## src/rtl/pwm_audio_out_pkg.sv

```systemverilog
// Shared definitions for the PWM audio output path; the MMIO decode reuses
// the defaults and state encoding.
package pwm_audio_out_pkg;

  typedef enum logic {
    IDLE = 1'b0,
    RUN  = 1'b1
  } pwm_state_e;

  localparam int PWM_WIDTH_DEF    = 8;
  localparam int PWM_PRESCALE_DEF = 50;

  // Prescaler needs at least one bit even when PRESCALE == 1.
  function automatic int presc_bits(input int p);
    return (p > 1) ? $clog2(p) : 1;
  endfunction

endpackage

```

## src/rtl/pwm_tick_gen.sv

```systemverilog
// Free-running prescaler: one-cycle tick every PRESCALE clocks while en is high,
// held at zero while en is low.
module pwm_tick_gen
  import pwm_audio_out_pkg::*;
#(
  parameter int PRESCALE = PWM_PRESCALE_DEF
) (
  input  logic clock,
  input  logic reset,
  input  logic en,
  output logic tick
);

  localparam int PW = presc_bits(PRESCALE);
  localparam logic [PW-1:0] LAST = PW'(PRESCALE - 1);

  logic [PW-1:0] cnt_q, cnt_d;

  always_comb begin
    cnt_d = '0;
    if (en && (cnt_q != LAST)) cnt_d = cnt_q + 1'b1;
  end

  assign tick = en && (cnt_q == LAST);

  always_ff @(posedge clock or negedge reset) begin
    if (!reset) cnt_q <= '0;
    else        cnt_q <= cnt_d;
  end

endmodule

```

## src/rtl/pwm_audio_out.sv

```systemverilog
// PWM audio output: one-deep shadow buffer feeding a duty register that only
// changes on period boundaries, so periods are never truncated.
module pwm_audio_out
  import pwm_audio_out_pkg::*;
#(
  parameter int WIDTH    = PWM_WIDTH_DEF,
  parameter int PRESCALE = PWM_PRESCALE_DEF
) (
  input  logic             clock,
  input  logic             reset,
  input  logic             enable,
  input  logic             rest,
  input  logic [WIDTH-1:0] sample_data,
  input  logic             sample_valid,
  output logic             sample_ready,
  input  logic             clr_underrun,
  output logic             pwm_out,
  output logic             period_start,
  output logic             underrun
);

  pwm_state_e       state_q, state_d;
  logic [WIDTH-1:0] count_q, count_d;
  logic [WIDTH-1:0] active_duty_q, active_duty_d;
  logic [WIDTH-1:0] shadow_q, shadow_d;
  logic             shadow_full_q, shadow_full_d;
  logic             pwm_out_q, pwm_out_d;
  logic             period_start_q, period_start_d;
  logic             underrun_q, underrun_d;

  logic run, tick, boundary, xfer;

  assign run          = (state_q == RUN);
  assign sample_ready = !shadow_full_q;
  assign xfer         = sample_valid && !shadow_full_q;
  assign boundary     = tick && (count_q == {WIDTH{1'b1}});

  pwm_tick_gen #(.PRESCALE(PRESCALE)) u_tick (
    .clock (clock),
    .reset (reset),
    .en    (run),
    .tick  (tick)
  );

  always_comb begin
    state_d        = state_q;
    count_d        = '0;
    active_duty_d  = active_duty_q;
    shadow_d       = shadow_q;
    shadow_full_d  = shadow_full_q;
    underrun_d     = underrun_q;

    case (state_q)
      IDLE:    if (enable)  state_d = RUN;
      RUN:     if (!enable) state_d = IDLE;
      default: state_d = IDLE;
    endcase

    if (run) count_d = tick ? count_q + 1'b1 : count_q;

    if (clr_underrun) underrun_d = 1'b0;

    if (boundary) begin
      if (shadow_full_q) begin
        active_duty_d = shadow_q;
        shadow_full_d = 1'b0;
      end else if (xfer) begin
        // Sample arriving exactly at the wrap skips the shadow entirely.
        active_duty_d = sample_data;
      end else begin
        underrun_d = 1'b1;
      end
    end else begin
      // While idle the shadow drains straight into the duty register so the
      // first period after enable already plays it.
      if (!run && shadow_full_q) begin
        active_duty_d = shadow_q;
        shadow_full_d = 1'b0;
      end
      if (xfer) begin
        shadow_d      = sample_data;
        shadow_full_d = 1'b1;
      end
    end

    pwm_out_d      = run && enable && !rest && (count_q < active_duty_q);
    period_start_d = boundary || ((state_q == IDLE) && enable);
  end

  always_ff @(posedge clock or negedge reset) begin
    if (!reset) begin
      state_q        <= IDLE;
      count_q        <= '0;
      active_duty_q  <= '0;
      shadow_q       <= '0;
      shadow_full_q  <= 1'b0;
      pwm_out_q      <= 1'b0;
      period_start_q <= 1'b0;
      underrun_q     <= 1'b0;
    end else begin
      state_q        <= state_d;
      count_q        <= count_d;
      active_duty_q  <= active_duty_d;
      shadow_q       <= shadow_d;
      shadow_full_q  <= shadow_full_d;
      pwm_out_q      <= pwm_out_d;
      period_start_q <= period_start_d;
      underrun_q     <= underrun_d;
    end
  end

  assign pwm_out      = pwm_out_q;
  assign period_start = period_start_q;
  assign underrun     = underrun_q;

endmodule

```

## config.mk

```make
export PLATFORM = asap7
export DESIGN_NAME = pwm_audio_out
export DESIGN_NICKNAME = d
export VERILOG_FILES = /design/src/rtl/pwm_audio_out_pkg.sv /design/src/rtl/pwm_tick_gen.sv /design/src/rtl/pwm_audio_out.sv
export SDC_FILE = /design/constraint.sdc
export NUM_CORES = 1
export LEC_CHECK = 0
export BUFFER_PORTS_ARGS = -buffer_cell BUFx2_ASAP7_75t_R
export CORE_ASPECT_RATIO = 1.2
export CORE_MARGIN = 1.5
export CORE_UTILIZATION = 59
export CORNER = TC
export CTS_CLUSTER_DIAMETER = 8
export DETAILED_ROUTE_END_ITERATION = 8
export HOLD_SLACK_MARGIN = 2.0
export PLACE_DENSITY = 0.88
export REMOVE_ABC_BUFFERS = 1
export SYNTH_ARGS = -nofsm -noshare
export SYNTH_HDL_FRONTEND = slang
export SYNTH_HIERARCHICAL = 1
export SYNTH_MINIMUM_KEEP_SIZE = 0
export SYNTH_SLANG_ARGS = --single-unit
```

## constraint.sdc

```tcl
# times in ps, capacitances in fF
create_clock -name clock -period 397 [get_ports clock]
set_input_delay 39.7 -clock clock [delete_from_list [all_inputs] [get_ports clock]]
set_output_delay 39.7 -clock clock [all_outputs]
set_load 0.5 [all_outputs]
```

## asap7_excerpts/config.mk

```make
# From asap7/config.mk (excerpt)
# The design's config.mk overrides what is set with ?=.
export DONT_USE_CELLS          = *x1p*_ASAP7* *xp*_ASAP7*
export DONT_USE_CELLS          += SDF* ICG*
export MIN_ROUTING_LAYER       ?= M2
export MIN_CLK_ROUTING_LAYER   ?= M4
export MAX_ROUTING_LAYER       ?= M7
```

## asap7_excerpts/tech.lef

```lef
# From asap7/lef/asap7_tech_1x_201209.lef (excerpt)
LAYER M1
  TYPE ROUTING ;
  DIRECTION VERTICAL ;
  PITCH 0.036 ;
  WIDTH 0.018 ;
END M1
LAYER M2
  TYPE ROUTING ;
  DIRECTION HORIZONTAL ;
  WIDTH 0.018 ;
  PITCH 0.045 0.036 ;
END M2
LAYER M3
  TYPE ROUTING ;
  DIRECTION VERTICAL ;
  PITCH 0.036 ;
  WIDTH 0.018 ;
END M3
LAYER M4
  TYPE ROUTING ;
  DIRECTION HORIZONTAL ;
  PITCH 0.048 ;
  WIDTH 0.024 ;
END M4
LAYER M5
  TYPE ROUTING ;
  DIRECTION VERTICAL ;
  PITCH 0.048 ;
  WIDTH 0.024 ;
END M5
LAYER M6
  TYPE ROUTING ;
  DIRECTION HORIZONTAL ;
  PITCH 0.064 ;
  WIDTH 0.032 ;
END M6
LAYER M7
  TYPE ROUTING ;
  DIRECTION VERTICAL ;
  PITCH 0.064 ;
  WIDTH 0.032 ;
  TYPE ROUTING ;
  DIRECTION VERTICAL ;
END M7
# From asap7/lef/asap7sc7p5t_28_R_1x_220121a.lef (excerpt)
SITE asap7sc7p5t
  CLASS CORE ;
  SIZE 0.054 BY 0.270 ;
END asap7sc7p5t
```

## asap7_excerpts/setRC.tcl

```tcl
# From asap7/setRC.tcl (excerpt)
# Resistance in kohm and capacitance in fF, per um of wire. Final timing uses extracted values instead.
set_layer_rc -layer M2 -resistance 4.62311E-02 -capacitance 1.84542E-01
set_layer_rc -layer M3 -resistance 3.63251E-02 -capacitance 1.53955E-01
set_layer_rc -layer M4 -resistance 2.03083E-02 -capacitance 1.89434E-01
set_layer_rc -layer M5 -resistance 1.93005E-02 -capacitance 1.71593E-01
set_layer_rc -layer M6 -resistance 1.18619E-02 -capacitance 1.76146E-01
set_layer_rc -layer M7 -resistance 1.25311E-02 -capacitance 1.47030E-01
set_wire_rc -signal -resistance 3.23151E-02 -capacitance 1.73323E-01
set_wire_rc -clock -resistance 5.13971E-02 -capacitance 1.44549E-01
```

## asap7_excerpts/cells.lib

```liberty
/* Parts of the Liberty data used for synthesis and timing (excerpt, values as in the source). It
   holds, for a selection of cell families, the type with the most instances after synthesis of run
   1. Some cells of the worst setup path after layout of run 1 are included. Delay tables are given
   for some arcs of that path, cut to the rows and columns near its slews and loads. All files have
   the units and conditions of the first. Other cells, attributes and tables are omitted. */
/* asap7/lib/NLDM/asap7sc7p5t_INVBUF_RVT_TT_nldm_220122.lib.gz */
library (asap7sc7p5t_INVBUF_RVT_TT_nldm_211120) {
  delay_model : table_lookup;
  capacitive_load_unit (1,ff);
  leakage_power_unit : "1pW";
  time_unit : "1ps";
  voltage_unit : "1V";
  input_threshold_pct_fall : 50;
  input_threshold_pct_rise : 50;
  nom_temperature : 25;
  nom_voltage : 0.7;
  output_threshold_pct_fall : 50;
  output_threshold_pct_rise : 50;
  slew_lower_threshold_pct_fall : 10;
  slew_lower_threshold_pct_rise : 10;
  slew_upper_threshold_pct_fall : 90;
  slew_upper_threshold_pct_rise : 90;
  operating_conditions (PVT_0P7V_25C) {
    process : 1;
    temperature : 25;
    voltage : 0.7;
  }
  lu_table_template (delay_template_7x7_x1) {
    variable_1 : input_net_transition;
    variable_2 : total_output_net_capacitance;
  }
  cell (INVx1_ASAP7_75t_R) {
    area : 0.04374;
    leakage_power () {
      value : 51.1588;
    }
    pin (Y) {
      direction : output;
      function : "!A";
      max_capacitance : 46.08;
      timing () {
        related_pin : "A";
        timing_sense : negative_unate;
        timing_type : combinational;
        cell_fall (delay_template_7x7_x1) {
          index_1 ("20, 40");
          index_2 ("1.44, 2.88, 5.76");
          values ( \
            "13.3743, 18.4017, 27.697", \
            "17.8226, 24.5832, 35.049" \
          );
        }
      }
    }
    pin (A) {
      direction : input;
      capacitance : 0.619928;
      rise_capacitance : 0.619928;
      fall_capacitance : 0.619647;
    }
  }
}
/* asap7/lib/NLDM/asap7sc7p5t_SEQ_RVT_TT_nldm_220123.lib */
library (asap7sc7p5t_SEQ_RVT_TT_nldm_220123) {
  lu_table_template (delay_template_7x7) {
    variable_1 : input_net_transition;
    variable_2 : total_output_net_capacitance;
  }
  cell (DFFASRHQNx1_ASAP7_75t_R) {
    area : 0.37908;
    leakage_power () {
      value : 288.555;
    }
    pin (QN) {
      direction : output;
      function : "IQN";
      max_capacitance : 46.08;
      timing () {
        related_pin : "CLK";
        timing_sense : non_unate;
        timing_type : rising_edge;
        cell_rise (delay_template_7x7) {
          index_1 ("10, 20, 40, 80");
          index_2 ("1.44, 2.88, 5.76");
          values ( \
            "58.1956, 66.7304, 80.8384", \
            "61.5683, 70.0939, 84.197", \
            "67.1315, 75.668, 89.7751", \
            "75.034, 83.5705, 97.6775" \
          );
        }
      }
    }
    pin (CLK) {
      direction : input;
      capacitance : 0.462899;
      rise_capacitance : 0.462899;
      fall_capacitance : 0.461096;
    }
    pin (D) {
      direction : input;
      capacitance : 0.561679;
      rise_capacitance : 0.561679;
      fall_capacitance : 0.558755;
    }
    pin (RESETN) {
      direction : input;
      capacitance : 0.73979;
      rise_capacitance : 0.73979;
      fall_capacitance : 0.737324;
    }
    pin (SETN) {
      direction : input;
      capacitance : 1.07945;
      rise_capacitance : 1.07724;
      fall_capacitance : 1.07945;
    }
    ff (IQN,IQNN) {
      clear : "!SETN";
      clocked_on : "CLK";
      next_state : "!D";
      preset : "!RESETN";
    }
  }
}
/* asap7/lib/NLDM/asap7sc7p5t_SIMPLE_RVT_TT_nldm_211120.lib.gz */
library (asap7sc7p5t_SIMPLE_RVT_TT_nldm_211120) {
  lu_table_template (delay_template_7x7_x1) {
    variable_1 : input_net_transition;
    variable_2 : total_output_net_capacitance;
  }
  cell (NAND2x1_ASAP7_75t_R) {
    area : 0.08748;
    leakage_power () {
      value : 91.2355;
    }
    pin (Y) {
      direction : output;
      function : "(!A) + (!B)";
      max_capacitance : 46.08;
      timing () {
        related_pin : "A";
        timing_sense : negative_unate;
        timing_type : combinational;
        cell_fall (delay_template_7x7_x1) {
          index_1 ("20, 40, 80, 160");
          index_2 ("0.72, 1.44, 2.88");
          values ( \
            "10.6367, 13.1409, 17.5877", \
            "13.2224, 16.3091, 21.5071", \
            "16.2852, 20.5129, 27.1652", \
            "19.0939, 25.0875, 34.4201" \
          );
        }
      }
    }
    pin (A) {
      direction : input;
      capacitance : 0.990183;
      rise_capacitance : 0.990183;
      fall_capacitance : 0.953971;
    }
    pin (B) {
      direction : input;
      capacitance : 0.990331;
      rise_capacitance : 0.988843;
      fall_capacitance : 0.990331;
    }
  }
  cell (NOR2x1_ASAP7_75t_R) {
    area : 0.08748;
    pin (Y) {
      direction : output;
      function : "(!A * !B)";
      max_capacitance : 46.08;
      timing () {
        related_pin : "B";
        timing_sense : negative_unate;
        timing_type : combinational;
        cell_rise (delay_template_7x7_x1) {
          index_1 ("10, 20, 40, 80, 160");
          index_2 ("0.72, 1.44, 2.88");
          values ( \
            "9.71345, 12.7294, 18.3724", \
            "12.2779, 15.8252, 21.623", \
            "15.6756, 20.4139, 27.8606", \
            "19.9003, 26.358, 36.3008", \
            "25.2662, 33.8815, 47.4124" \
          );
        }
      }
    }
    pin (A) {
      direction : input;
      capacitance : 1.00136;
      rise_capacitance : 0.963743;
      fall_capacitance : 1.00136;
    }
    pin (B) {
      direction : input;
      capacitance : 1.01718;
      rise_capacitance : 1.01718;
      fall_capacitance : 1.01471;
    }
  }
  cell (OR4x2_ASAP7_75t_R) {
    area : 0.11664;
    pin (Y) {
      direction : output;
      function : "(A) + (B) + (C) + (D)";
      max_capacitance : 92.16;
      timing () {
        related_pin : "A";
        timing_sense : positive_unate;
        timing_type : combinational;
        cell_fall (delay_template_7x7_x1) {
          index_1 ("10, 20, 40");
          index_2 ("2.88, 5.76, 11.52");
          values ( \
            "46.1792, 53.568, 65.5786", \
            "48.3726, 55.7825, 67.7893", \
            "53.9506, 61.3299, 73.3455" \
          );
        }
      }
    }
    pin (A) {
      direction : input;
      capacitance : 0.594252;
      rise_capacitance : 0.594252;
      fall_capacitance : 0.593237;
    }
    pin (B) {
      direction : input;
      capacitance : 0.551577;
      rise_capacitance : 0.539858;
      fall_capacitance : 0.551577;
    }
    pin (C) {
      direction : input;
      capacitance : 0.548324;
      rise_capacitance : 0.536945;
      fall_capacitance : 0.548324;
    }
    pin (D) {
      direction : input;
      capacitance : 0.565738;
      rise_capacitance : 0.553435;
      fall_capacitance : 0.565738;
    }
  }
}
```

[Use of the excerpt's cells after synthesis of run 1]
Instances and area
  DFFASRHQNx1: number 35, area of all instances 13.268 µm²
  NAND2x1: number 25, area of all instances 2.187 µm²
  INVx1: number 17, area of all instances 0.744 µm²
  NOR2x1: number 12, area of all instances 1.050 µm²
  OR4x2: number 2, area of all instances 0.233 µm²
  types not in the excerpt (30): number 88, area of all instances 9.754 µm²
  total: number 179, area of all instances 27.235 µm²

[Cell delays on the worst setup path of the routed design of run 1]
With extracted wires. A load is pins plus wire; the timer also models wire resistance, so a delay can differ from the table's value at that load.
Launch
  kind: register -> register
  clock arrival at the launching flip-flop: 50.8 ps
Arcs
  DFFASRHQNx1: pins CLK to QN, edge in and out rise to rise, input wire delay 0.0 ps, input transition 31.6 ps, output load 4.37 fF, arc delay 80.5 ps
  NAND2x1: pins A to Y, edge in and out rise to fall, input wire delay 0.3 ps, input transition 53.6 ps, output load 0.77 fF, arc delay 14.5 ps
  OR5x1: pins E to Y, edge in and out fall to fall, input wire delay 0.1 ps, input transition 13.6 ps, output load 3.05 fF, arc delay 59.6 ps
  NOR2x1: pins B to Y, edge in and out fall to rise, input wire delay 0.2 ps, input transition 33.5 ps, output load 1.42 fF, arc delay 18.7 ps
  INVx1: pins A to Y, edge in and out rise to fall, input wire delay 0.2 ps, input transition 22.8 ps, output load 4.10 fF, arc delay 23.0 ps
  OR4x2: pins A to Y, edge in and out fall to fall, input wire delay 0.5 ps, input transition 33.0 ps, output load 2.98 fF, arc delay 52.2 ps
  AND3x1: pins C to Y, edge in and out fall to fall, input wire delay 0.2 ps, input transition 23.0 ps, output load 14.51 fF, arc delay 64.4 ps
  NOR2x1: pins B to Y, edge in and out fall to rise, input wire delay 4.3 ps, input transition 110.0 ps, output load 0.74 fF, arc delay 22.1 ps
  AO21x1: pins B to Y, edge in and out rise to rise, input wire delay 0.1 ps, input transition 28.6 ps, output load 0.62 fF, arc delay 19.8 ps
At the end point
  arrival: 411.4 ps
  required time: 431.7 ps
  setup slack: 20.3 ps

==> results of run 1 <==
==> layer usage <==
| layer | routed length [µm] | up-vias |
|---|---|---|
| M1 | - | 688 |
| M2 | 149 | 956 |
| M3 | 213 | 109 |
| M4 | 37 | 15 |
| M5 | 16 | 0 |
| M6 | 0 | 0 |
| M7 | 0 | - |
==> per-stage QoR <==
step                hold WS (ps)  setup slack (ps)
floorplan                   18.5              22.6
global placement            47.9              36.3
detailed placement          47.9              29.9
CTS                         3.87              24.6
global route                2.01              5.69
finish                      7.60              20.3
==> flip-flops by register name (all words and copies together), names as in the netlist <==
| name | count |
|---|---|
| run | 1 |
| count_q | 8 |
| pwm_out | 1 |
| u_tick/cnt_q | 6 |
| active_duty_q | 8 |
| period_start | 1 |
| shadow_q | 8 |
| shadow_full_q | 1 |
| underrun | 1 |
==> worst register-to-register path, stage delays in order, from the launching register on <==
cell         delay [ps]
DFFASRHQNx1          80
NAND2x1              15
OR5x1                60
NOR2x1               19
INVx1                23
OR4x2                53
AND3x1               65
NOR2x1               26
AO21x1               20
==> layout make-up <==
cell class	instances	area (µm²)
multi-input combinational	117	11.9
tap	54	1.57
fill	228	12.7
inverter	18	0.802
clock buffer	7	0.744
tie	35	1.53
timing repair buffer	31	2.33
sequential	35	13.3
==> kinds of logic (layout without fill, tap and decap cells) <==
group,count (synthesis),count (layout),share of synthesized area
flip-flops,35,35,0.487
adder cells (fa/ha/maj),2,2,0.00964
other,2,35,0.00321
buffers and inverters,25,56,0.0723
XOR/XNOR,6,6,0.0359
AND/OR/NAND/NOR,72,72,0.243
AO/OA/AOI/OAI,37,37,0.149
==> timing repair <==
| action | 4_1_cts | 5_1_grt |
|---|---|---|
| setup buffers | 0 | 0 |
| hold endpoints to repair | 2 | 7 |
| hold buffers | 2 | 7 |
==> worst max path at each step <==
stage,cells past startpoint,endpoint,slack [ps],startpoint
CTS,8,shadow_q[3],25,u_tick/cnt_q[2]
global route,8,shadow_q[3],6,u_tick/cnt_q[2]
floorplan,8,active_duty_q[0],23,u_tick/cnt_q[1]
detailed placement,8,shadow_q[3],30,u_tick/cnt_q[2]
finish,8,shadow_q[3],20,u_tick/cnt_q[2]
global placement,8,shadow_q[5],36,u_tick/cnt_q[2]
==> layout by cell type (no fill, tap or decap) <==
cell,count
XNOR2x2,4
AOI21x1,1
MAJx2,2
XOR2x2,1
INVx2,1
AND4x1,1
AND3x2,1
DFFASRHQNx1,35
INVx1,17
OAI21x1,2
XOR2x1,1
AO22x2,1
AND2x2,4
BUFx2,31
OR2x4,2
AOI211x1,1
OAI22x1,1
TIEHIx1,35
OR3x1,5
BUFx3,5
OA211x2,2
AO22x1,2
AND3x1,10
OR4x1,1
BUFx10,1
OA21x2,16
OA221x2,1
NAND2x1,25
NOR2x1,12
OR4x2,2
BUFx8,1
OR2x2,3
OR5x1,5
OR3x2,1
AO21x1,10
==> power groups by stage <==
stage	registers [mW]	logic [mW]	clock network [mW]
floorplan	0.112	0.0482	0
global placement	0.113	0.0572	0
detailed placement	0.113	0.0580	0
CTS	0.111	0.0586	0.0648
global route	0.112	0.0629	0.0688
finish	0.111	0.0599	0.0644
==> results.md, run 1 <==
* Outcome: finished clean
* Reg2Reg Depth at 8
* Post-synth top area share at 0.487
* Final worst path period need at between 300 and 400 ps
* RR Startpoint: u_tick/cnt_q[2]
* I/O pins at 18
* Top Usage Layer GRT: M2
* Layout cell share with drive strength beyond 1 at 0.325
* Register area share after synthesis at 0.487
* Min-Delay Endpoint: shadow_q[0]
* Total power at 235 µW
* Largest net degree at the start of global routing at 36
* Initial DRC count at 35
* H-tree Lvls at 2
* Pleak at 20.5 nW
* GRT Total Usage at 0.0542
* CTS Buf Count at 5
* Sw power at 71.7 µW
* Worst setup path category: reg2reg
* Gate Count Post-Synth at 179
* Prevailing post-synth register cell: DFFASRHQNx1
* Crit Path Max Fanout at 16
* Placed Area at about 30 µm²
* WP data required at 432 ps
* PwrDens at 7310 nW/µm²
* GR Layer Usage M3 at 0.109
* GR M4 Demand/Resource at 0.0215
* Antenna-violating nets left at 0
* Worst VDD drop at 0.00177 V
* Core Rows at 27
* TritonCTS Sinks at 35
* Mapped Avg Cell Area at 0.152 µm²
* Max Clock Skew at 5.04 ps
* WP data arrival at 411 ps
* HPWL Detailed at between 200 and 300 µm
* Final Util at 0.717
* Hold Path Class: in2reg
* Die height at around 10 µm
* Port-buffer cells at 17
* Clk Tree Root Cell: BUFx2
* Core Region at about 45 µm²
* Final hold violation count at 0
* Yosys cell types at 35
* Routing usage on M2 at 0.112
* Count leader, synth: DFFASRHQNx1
* Combinational power share at 0.255
* Slew margin rel. at 0.527
* F_max at 2.65 GHz
* Critical Path Sink Type: flop
* First-pass GRT wire length at between 600 and 700 µm
* Number of global-route vias before repair at between 1500 and 2000
* CTS tree: built
* Slew @ Worst Pin at between 150 and 200 ps
* Post-Layout Inst Area at approximately 32 µm²
* Critical Path, Cell by Cell: NAND2x1, OR5x1, NOR2x1, INVx1, OR4x2, AND3x1, NOR2x1, AO21x1
* Total wire length at 416 µm
* CTS max path bufs at 2
* Final Non-Filler Cells at 297
* R2r setup slk at between 20 and 25 ps
* Buffers & Inverters on Critical Path at 1
* Hold Startpoint: sample_data[0]
* Initial Util at 0.607
* Leading area contributor after synthesis: DFFASRHQNx1
* Avg WL per Cell at roughly 1.4 µm
* ANT cells at 0
* Critical Path Max Stage Delay at 80 ps
* Final Setup Violations at 0
* Nets at around 260
* Flops & latches, synth at 35
* Die ar. at ~96 µm²
* Top cells by count, synth: DFFASRHQNx1 (35), NAND2x1 (25), INVx1 (17)
* Yosys warnings at 33
* Gpl congestion at between 0.5 and 0.6
* Worst-Skew Late Latency at 51 ps
* Max Cap Viol at 0
* Drt via density at 5.95
* TNS Setup at 0 ps
* Sw Ratio at 0.305
* Vias at 1768
* Clock Power Share at 0.274
* Gr ovfl total at 0
* Resize count post-CTS at 0
* Top Family by Delay on Critical Path: simple AND/OR/NAND/NOR gates
* Sequential power share at 0.471
* R2R Path End: shadow_q[3]
* DRT Pass-1 Iters at 2
* Internal power at around 160 µW
* Width of the die at roughly 9 µm
* Clock-pin slew on the worst setup and hold paths at 32 ps
* Area of the mapped netlist at 27.2 µm²
* Hold path cells at 2
* Syn-to-layout area delta at 18.1%
* Synth area leaders: DFFASRHQNx1 (49%), NAND2x1 (8.0%), OA21x2 (6.0%)
* Number of max-slew violations in the final report at 0
* RSZ-0062 raised after global routing: false
* Inst Count DP at 281
* DRC Markers at 0
* CP max stage cell: DFFASRHQNx1
* Fin crit share at 0.949
* Async SR Flop Fraction at 1.00
* Cell repeated most along the worst path: NOR2x1
* CP startpoint kind: flop
(Power assumes the default switching activity.)
==> run 2: changes to the inputs <==
--- a/config.mk
+++ b/config.mk
@@ -6,14 +6,13 @@
 export NUM_CORES = 1
 export LEC_CHECK = 0
 export BUFFER_PORTS_ARGS = -buffer_cell BUFx2_ASAP7_75t_R
-export CORE_ASPECT_RATIO = 1.2
 export CORE_MARGIN = 1.5
-export CORE_UTILIZATION = 59
+export CORE_UTILIZATION = 55
 export CORNER = TC
 export CTS_CLUSTER_DIAMETER = 8
 export DETAILED_ROUTE_END_ITERATION = 8
 export HOLD_SLACK_MARGIN = 2.0
-export PLACE_DENSITY = 0.88
+export PLACE_DENSITY = 0.83
 export REMOVE_ABC_BUFFERS = 1
 export SYNTH_ARGS = -nofsm -noshare
 export SYNTH_HDL_FRONTEND = slang
==> run 2 against run 1 <==
  * Count of clock-buffer cells in the layout shrank 1
  * Cell count is 0.34% lower
  * Power is 1.0% lower
  * First-iteration DRC count rose by 130%
  * Routed wire length rose by 4.3%
  * Highest routed layer unchanged
  * Clock power down 4.2%
  * Die area is 4.8% higher
  * Worst hold slack got worse by 2.0 ps
  * Sequential power is essentially flat
  * Register-to-register slack is essentially flat
  * Worst setup slack got worse by 1.0 ps
  * Sequential share of layout area is essentially flat
==> results.md, run 2 (synthesis results as in run 1) <==
* Hold Path Class: in2reg
* Core Region at 47.4 µm² (+5.6%)
* Number of global-route vias before repair at 1638 (+2.0%)
* RSZ-0062 raised after global routing: false
* F_max at 2.65 GHz (-0.27%)
* Gr ovfl total at 0 (unchanged)
* Post-CTS Setup Inserts at 0 (unchanged)
* GRT Total Usage at 0.0555 (+0.00136)
* TritonCTS Sinks at 35 (unchanged)
* Die ar. at 101 µm² (+4.8%)
* ANT cells at 0 (unchanged)
* Critical Path Max Stage Delay at 83 ps (+2 ps)
* Worst setup path category: reg2reg
* Total power at 233 µW (-1.0%)
* Highest-count cells in the layout ignoring fill and taps: DFFASRHQNx1 (35), TIEHIx1 (35), BUFx2 (33)
* Gpl congestion at 0.521 (+3.4%)
* Slew @ Worst Pin at 148 ps (-3.12 ps)
* Fin crit share at 0.951 (+0.00258)
* Worst VDD drop at 0.00171 V (-3.3%)
* Largest net degree at the start of global routing at 36 (unchanged)
* Vias at 1760 (-0.45%)
* Syn-to-layout area delta at 18.1% (about the same)
* First-pass GRT wire length at 723 µm (+5.7%)
* Outcome: finished clean
* Max Clock Skew at 6.50 ps (+1.46 ps)
* Avg WL per Cell at 1.47 µm (+4.7%)
* Number of max-slew violations in the final report at 0 (unchanged)
* Initial Util at 0.575 (-0.0321)
* Worst-Skew Late Latency at 54 ps (+3 ps)
* I/O pins at 18 (unchanged)
* Slew margin rel. at 0.537 (+0.00974)
* CTS tree: built
* CP startpoint kind: flop
* Max Cap Viol at 0 (unchanged)
* Initial DRC count at 82 (+130%)
* Final hold violation count at 0 (unchanged)
* Total wire length at 434 µm (+4.3%)
* CP max stage cell: DFFASRHQNx1
* Critical Path Sink Type: flop
* TNS Setup at 0 ps (unchanged)
* Nets at 259 (+0.78%)
* HPWL Detailed at 315 µm (+5.5%)
* Drt via density at 5.95 (-0.12%)
* CTS Buf Count at 5 (unchanged)
* CTS max path bufs at 2 (unchanged)
* Pleak at 20.6 nW (+0.29%)
* Antenna-violating nets left at 0 (unchanged)
* Layout cell share with drive strength beyond 1 at 0.333 (+0.00823)
* Width of the die at 10.0 µm (+9.1%)
* Regs by FF count: active_duty_q: 8 flops, count_q: 8 flops, shadow_q: 8 flops
* Crit Path Max Fanout at 16 (unchanged)
* Cell repeated most along the worst path: NOR2x1
* PwrDens at 7230 nW/µm² (-1.1%)
* Clock-pin slew on the worst setup and hold paths at 37 ps (+6 ps)
* Clk Tree Root Cell: BUFx2
* Final Setup Violations at 0 (unchanged)
* WP data arrival at 414 ps (+3 ps)
* DRC Markers at 0 (unchanged)
* DRT Pass-1 Iters at 3 (+1)
* WHS at 5.57 ps (-2.03 ps)
* WP data required at 434 ps (+2 ps)
* Port-buffer cells at 17 (unchanged)
* Final worst path period need at 378 ps (+1.03 ps)
* Core Rows at 25 (-7.4%)
* Die height at 10.0 µm (-3.9%)
* H-tree Lvls at 2 (unchanged)
* Critical Path, Cell by Cell: NAND2x1, OR5x1, NOR2x1, INVx1, OR4x2, AND3x1, NOR2x1, AO21x1
## run 2: changes by cell type in the layout (fill, tap and decap cells not counted)
cell    change
BUFx10      -1
BUFx2       +2
INVx4       +1
INVx5       +1
## run 2: power breakdown
part	switching, mW	total [mW]	internal, mW
combinational	0.0248	0.0602	0.0354
sequential	0.0145	0.111	0.0961
clock	0.0376	0.0617	0.0241
## run 2: per-stage QoR
step	utilization	setup slack (ps)	std cells	area, µm²
after floorplan	-	22.6	205	27.5
after global placement	0.647	35.5	277	30.6
after detailed placement	0.647	25.1	277	30.6
after CTS	0.676	19.1	294	32.0
after global routing	0.679	4.97	296	32.2
final	0.679	19.3	296	32.2
## run 2: area by class of cell
type	count	area, µm²
Tap cell	50	1.46
Fill cell	258	15.2
Inverter	18	0.802
Sequential cell	35	13.3
Tie cell	35	1.53
Clock inverter	2	0.190
Timing Repair Buffer	33	2.48
Multi-Input combinational cell	117	11.9
Clock buffer	6	0.539
## run 2: worst max-delay path: cells and delay by family (launching register included)
kind            cells  cell delay [ps]
flops               1               83
simple gates        6              230
buf+inv             1               23
compound gates      1               20
## run 2: final timing paths
| check | from | to | slack [ps] | cells after the start |
|---|---|---|---|---|
| max in group asynchronous | reset | active_duty_q[4] | 355 | 1 |
| worst min-delay path | clr_underrun | underrun | 6 | 3 |
| worst max register to register | u_tick/cnt_q[2] | shadow_q[5] | 19 | 8 |
| worst max-delay path | u_tick/cnt_q[2] | shadow_q[5] | 19 | 8 |
| min in group asynchronous | reset | u_tick/cnt_q[4] | 6 | 1 |
| worst min register to register | underrun | underrun | 60 | 1 |
## run 2: timing repair
action / in CTS / in global routing
resized for setup: 0 / 0
hold buffers: 9 / 2
endpoints found under the hold margin: 9 / 2
## run 2: routing by layer
| layer | wire length [µm] | up-vias | GRT usage |
|---|---|---|---|
| M1 | - | 693 | - |
| M2 | 175 | 965 | 0.125 |
| M3 | 206 | 86 | 0.108 |
| M4 | 36 | 16 | 0.0191 |
| M5 | 15 | 0 | 0.0197 |
| M6 | 0 | 0 | 0 |
| M7 | 0 | - | 0 |
==> run 3: changes to the inputs <==
--- a/config.mk
+++ b/config.mk
@@ -7,13 +7,12 @@
 export LEC_CHECK = 0
 export BUFFER_PORTS_ARGS = -buffer_cell BUFx2_ASAP7_75t_R
 export CORE_MARGIN = 1.5
-export CORE_UTILIZATION = 55
+export CORE_UTILIZATION = 45
 export CORNER = TC
 export CTS_CLUSTER_DIAMETER = 8
 export DETAILED_ROUTE_END_ITERATION = 8
 export HOLD_SLACK_MARGIN = 2.0
-export PLACE_DENSITY = 0.83
-export REMOVE_ABC_BUFFERS = 1
+export PLACE_DENSITY = 0.72
 export SYNTH_ARGS = -nofsm -noshare
 export SYNTH_HDL_FRONTEND = slang
 export SYNTH_HIERARCHICAL = 1
==> run 3 against run 2 <==
  * Worst hold slack better by 0.54 ps
  * Worst setup slack got worse by 0.33 ps
  * Sequential power is essentially flat
  * Utilization shrank 12 points
  * Combinational power is 2% higher
  * Clock skew shrank 0.96 ps
  * First-iteration DRC count shrank 35%
  * Highest routed layer unchanged
  * Maximum frequency is essentially flat
  * Die area rose by 15%
  * Routed wire length rose by 2.3%
  * Non-clock buffer count rose by 2
==> results.md, run 3 (synthesis results as in run 1) <==
* Outcome: finished clean
* Initial DRC count at 53 (-35%)
* TNS Setup at 0 ps (unchanged)
* H-tree Lvls at 2 (unchanged)
* I/O pins at 18 (unchanged)
* M3 WL post-DR at 212 µm (+2.9%)
* DRT Pass-1 Iters at 2 (-1)
* DRC Markers at 0 (unchanged)
* Clk Tree Root Cell: BUFx2
* Internal power at 159 µW (+2.2%)
* Number of global-route vias before repair at 1665 (+1.6%)
* Buffers & Inverters on Critical Path at 2 (+1)
* Reg2Reg Depth at 8 (unchanged)
* Die height at 10.8 µm (+7.4%)
* Sw power at 76.7 µW (-0.32%)
* Hold Path Class: in2async
* GRT Total Usage at 0.0498 (-0.00569)
* Avg WL per Cell at 1.46 µm (-0.39%)
* Gpl congestion at 0.520 (-0.15%)
* First-pass GRT wire length at 738 µm (+2.1%)
* Max Cap Viol at 0 (unchanged)
* Levels on crit path at 8 (unchanged)
* Pleak at 20.7 nW (+0.79%)
* Final hold violation count at 0 (unchanged)
* Critical Path Max Stage Delay at 74 ps (-9 ps)
* Worst-Skew Late Latency at 54 ps (about the same)
* Highest-count cells in the layout ignoring fill and taps: DFFASRHQNx1 (35), TIEHIx1 (35), BUFx2 (35)
* DR WL M4 at 28 µm (-22%)
* Number of max-slew violations in the final report at 0 (unchanged)
* F_max at 2.65 GHz (about the same)
* R2r setup slk at 19 ps (about the same)
* Width of the die at 10.8 µm (+7.4%)
* Fin crit share at 0.952 (about the same)
* Resize count post-CTS at 0 (unchanged)
* Total wire length at 444 µm (+2.3%)
* Combinational power share at 0.260 (about the same)
* Core Rows at 28 (+12%)
* Critical Path Sink Type: flop
* RR Startpoint: u_tick/cnt_q[3]
* Critical Path Sink: shadow_q[4]
* WP data required at 434 ps (about the same)
* Gr ovfl total at 0 (unchanged)
* Worst VDD drop at 0.00190 V (+11%)
* Die ar. at 116 µm² (+15%)
* R2R Path End: shadow_q[4]
* Antenna-violating nets left at 0 (unchanged)
* PwrDens at 7250 nW/µm² (+0.33%)
* Syn-to-layout area delta at 19.4%
* Initial Util at 0.467 (-0.108)
* HPWL Detailed at 319 µm (+1.3%)
* Slew margin rel. at 0.508 (-0.0290)
* RSZ-0062 raised after global routing: false
* CTS tree: built
* Final Setup Violations at 0 (unchanged)
* Critical Path, Cell by Cell: INVx1, OR5x1, NOR2x1, INVx1, OR4x2, AND3x1, NOR2x1, AO21x1
* Post-route M2 wirelength at 184 µm (+5.1%)
* Sequential power share at 0.469 (-0.007)
* ANT cells at 0 (unchanged)
* Vias at 1764 (+0.23%)
* CP startpoint kind: flop
* Nets at 261 (+0.77%)
* Max Used Layer: M5
* Top Family by Delay on Critical Path: simple AND/OR/NAND/NOR gates
* Post-CTS Setup Inserts at 0 (unchanged)
* Setup crit start: u_tick/cnt_q[3]
* Port-buffer cells at 17 (unchanged)
* Clock Power Share at 0.271 (+0.006)
* WHS at 6.10 ps (+0.537 ps)
* Crit Path Max Fanout at 16 (unchanged)
* Sw Ratio at 0.325 (-0.00552)
* Regs by FF count: active_duty_q: 8 flops, count_q: 8 flops, shadow_q: 8 flops
* Layout cell share with drive strength beyond 1 at 0.339 (+0.00538)
* Slew @ Worst Pin at 158 ps (+9.28 ps)
* WP data arrival at 415 ps (about the same)
* Largest net degree at the start of global routing at 36 (unchanged)
* Drt via density at 5.80 (-2.4%)
* CTS max path bufs at 2 (unchanged)
* Core Region at 58.4 µm² (+23%)
* Hold buffer count at cts at 9 (unchanged)
* TritonCTS Sinks at 35 (unchanged)
* CTS Buf Count at 5 (unchanged)
* CP max stage cell: DFFASRHQNx1
* Worst setup path category: reg2reg
* Final worst path period need at 378 ps (+0.331 ps)
* Max Clock Skew at 5.54 ps (-0.964 ps)
* Clock-pin slew on the worst setup and hold paths at 36 ps (-2 ps)
## run 3: cell types whose count changed in the layout (fill, tap and decap cells not counted), sizes merged
cell | before | now
INV | 20 | 19
BUF | 39 | 42
## run 3: metal layers
layer	track usage	up-vias
M7	0	-
M6	0	0
M5	0.0176	0
M4	0.0195	16
M3	0.0950	56
M2	0.112	995
M1	-	697
## run 3: layout make-up
type,count,area [µm²]
clock buffer,7,0.642
clock inverter,1,0.0875
fill,299,25.9
inverter,18,0.802
multi-input combinational,117,11.9
sequential,35,13.3
tap,56,1.63
tie,35,1.53
timing repair buffer,35,2.64
## run 3: power by group through the flow
stage	sequential [mW]	clock (mW)	combinational (mW)
CTS	0.111	0.0638	0.0610
global placement	0.113	0	0.0586
floorplan	0.112	0	0.0526
finish	0.111	0.0638	0.0614
detailed placement	0.113	0	0.0593
global route	0.112	0.0672	0.0649
## run 3: worst min-delay path by stage
| stage | endpoint | slack [ps] | cells past startpoint |
|---|---|---|---|
| 2_1_floorplan | active_duty_q[0] | 19 | 0 |
| 3_3_place_gp | run | 48 | 1 |
| 3_5_place_dp | run | 48 | 1 |
| 4_1_cts | underrun | 2 | 3 |
| 5_1_grt | pwm_out | 7 | 3 |
| 6_report | underrun | 6 | 1 |
## run 3: metrics by stage
step / total power [mW] / cells / utilization / cell area [µm²] / setup slack, ps
2_1_floorplan: 0.164 / 212 / - / 28.7 / 32.0
3_3_place_gp: 0.172 / 284 / 0.529 / 30.9 / 32.4
3_5_place_dp: 0.173 / 284 / 0.529 / 30.9 / 21.1
4_1_cts: 0.236 / 301 / 0.553 / 32.3 / 18.3
5_1_grt: 0.244 / 304 / 0.557 / 32.5 / 1.56
6_report: 0.236 / 304 / 0.557 / 32.5 / 18.9
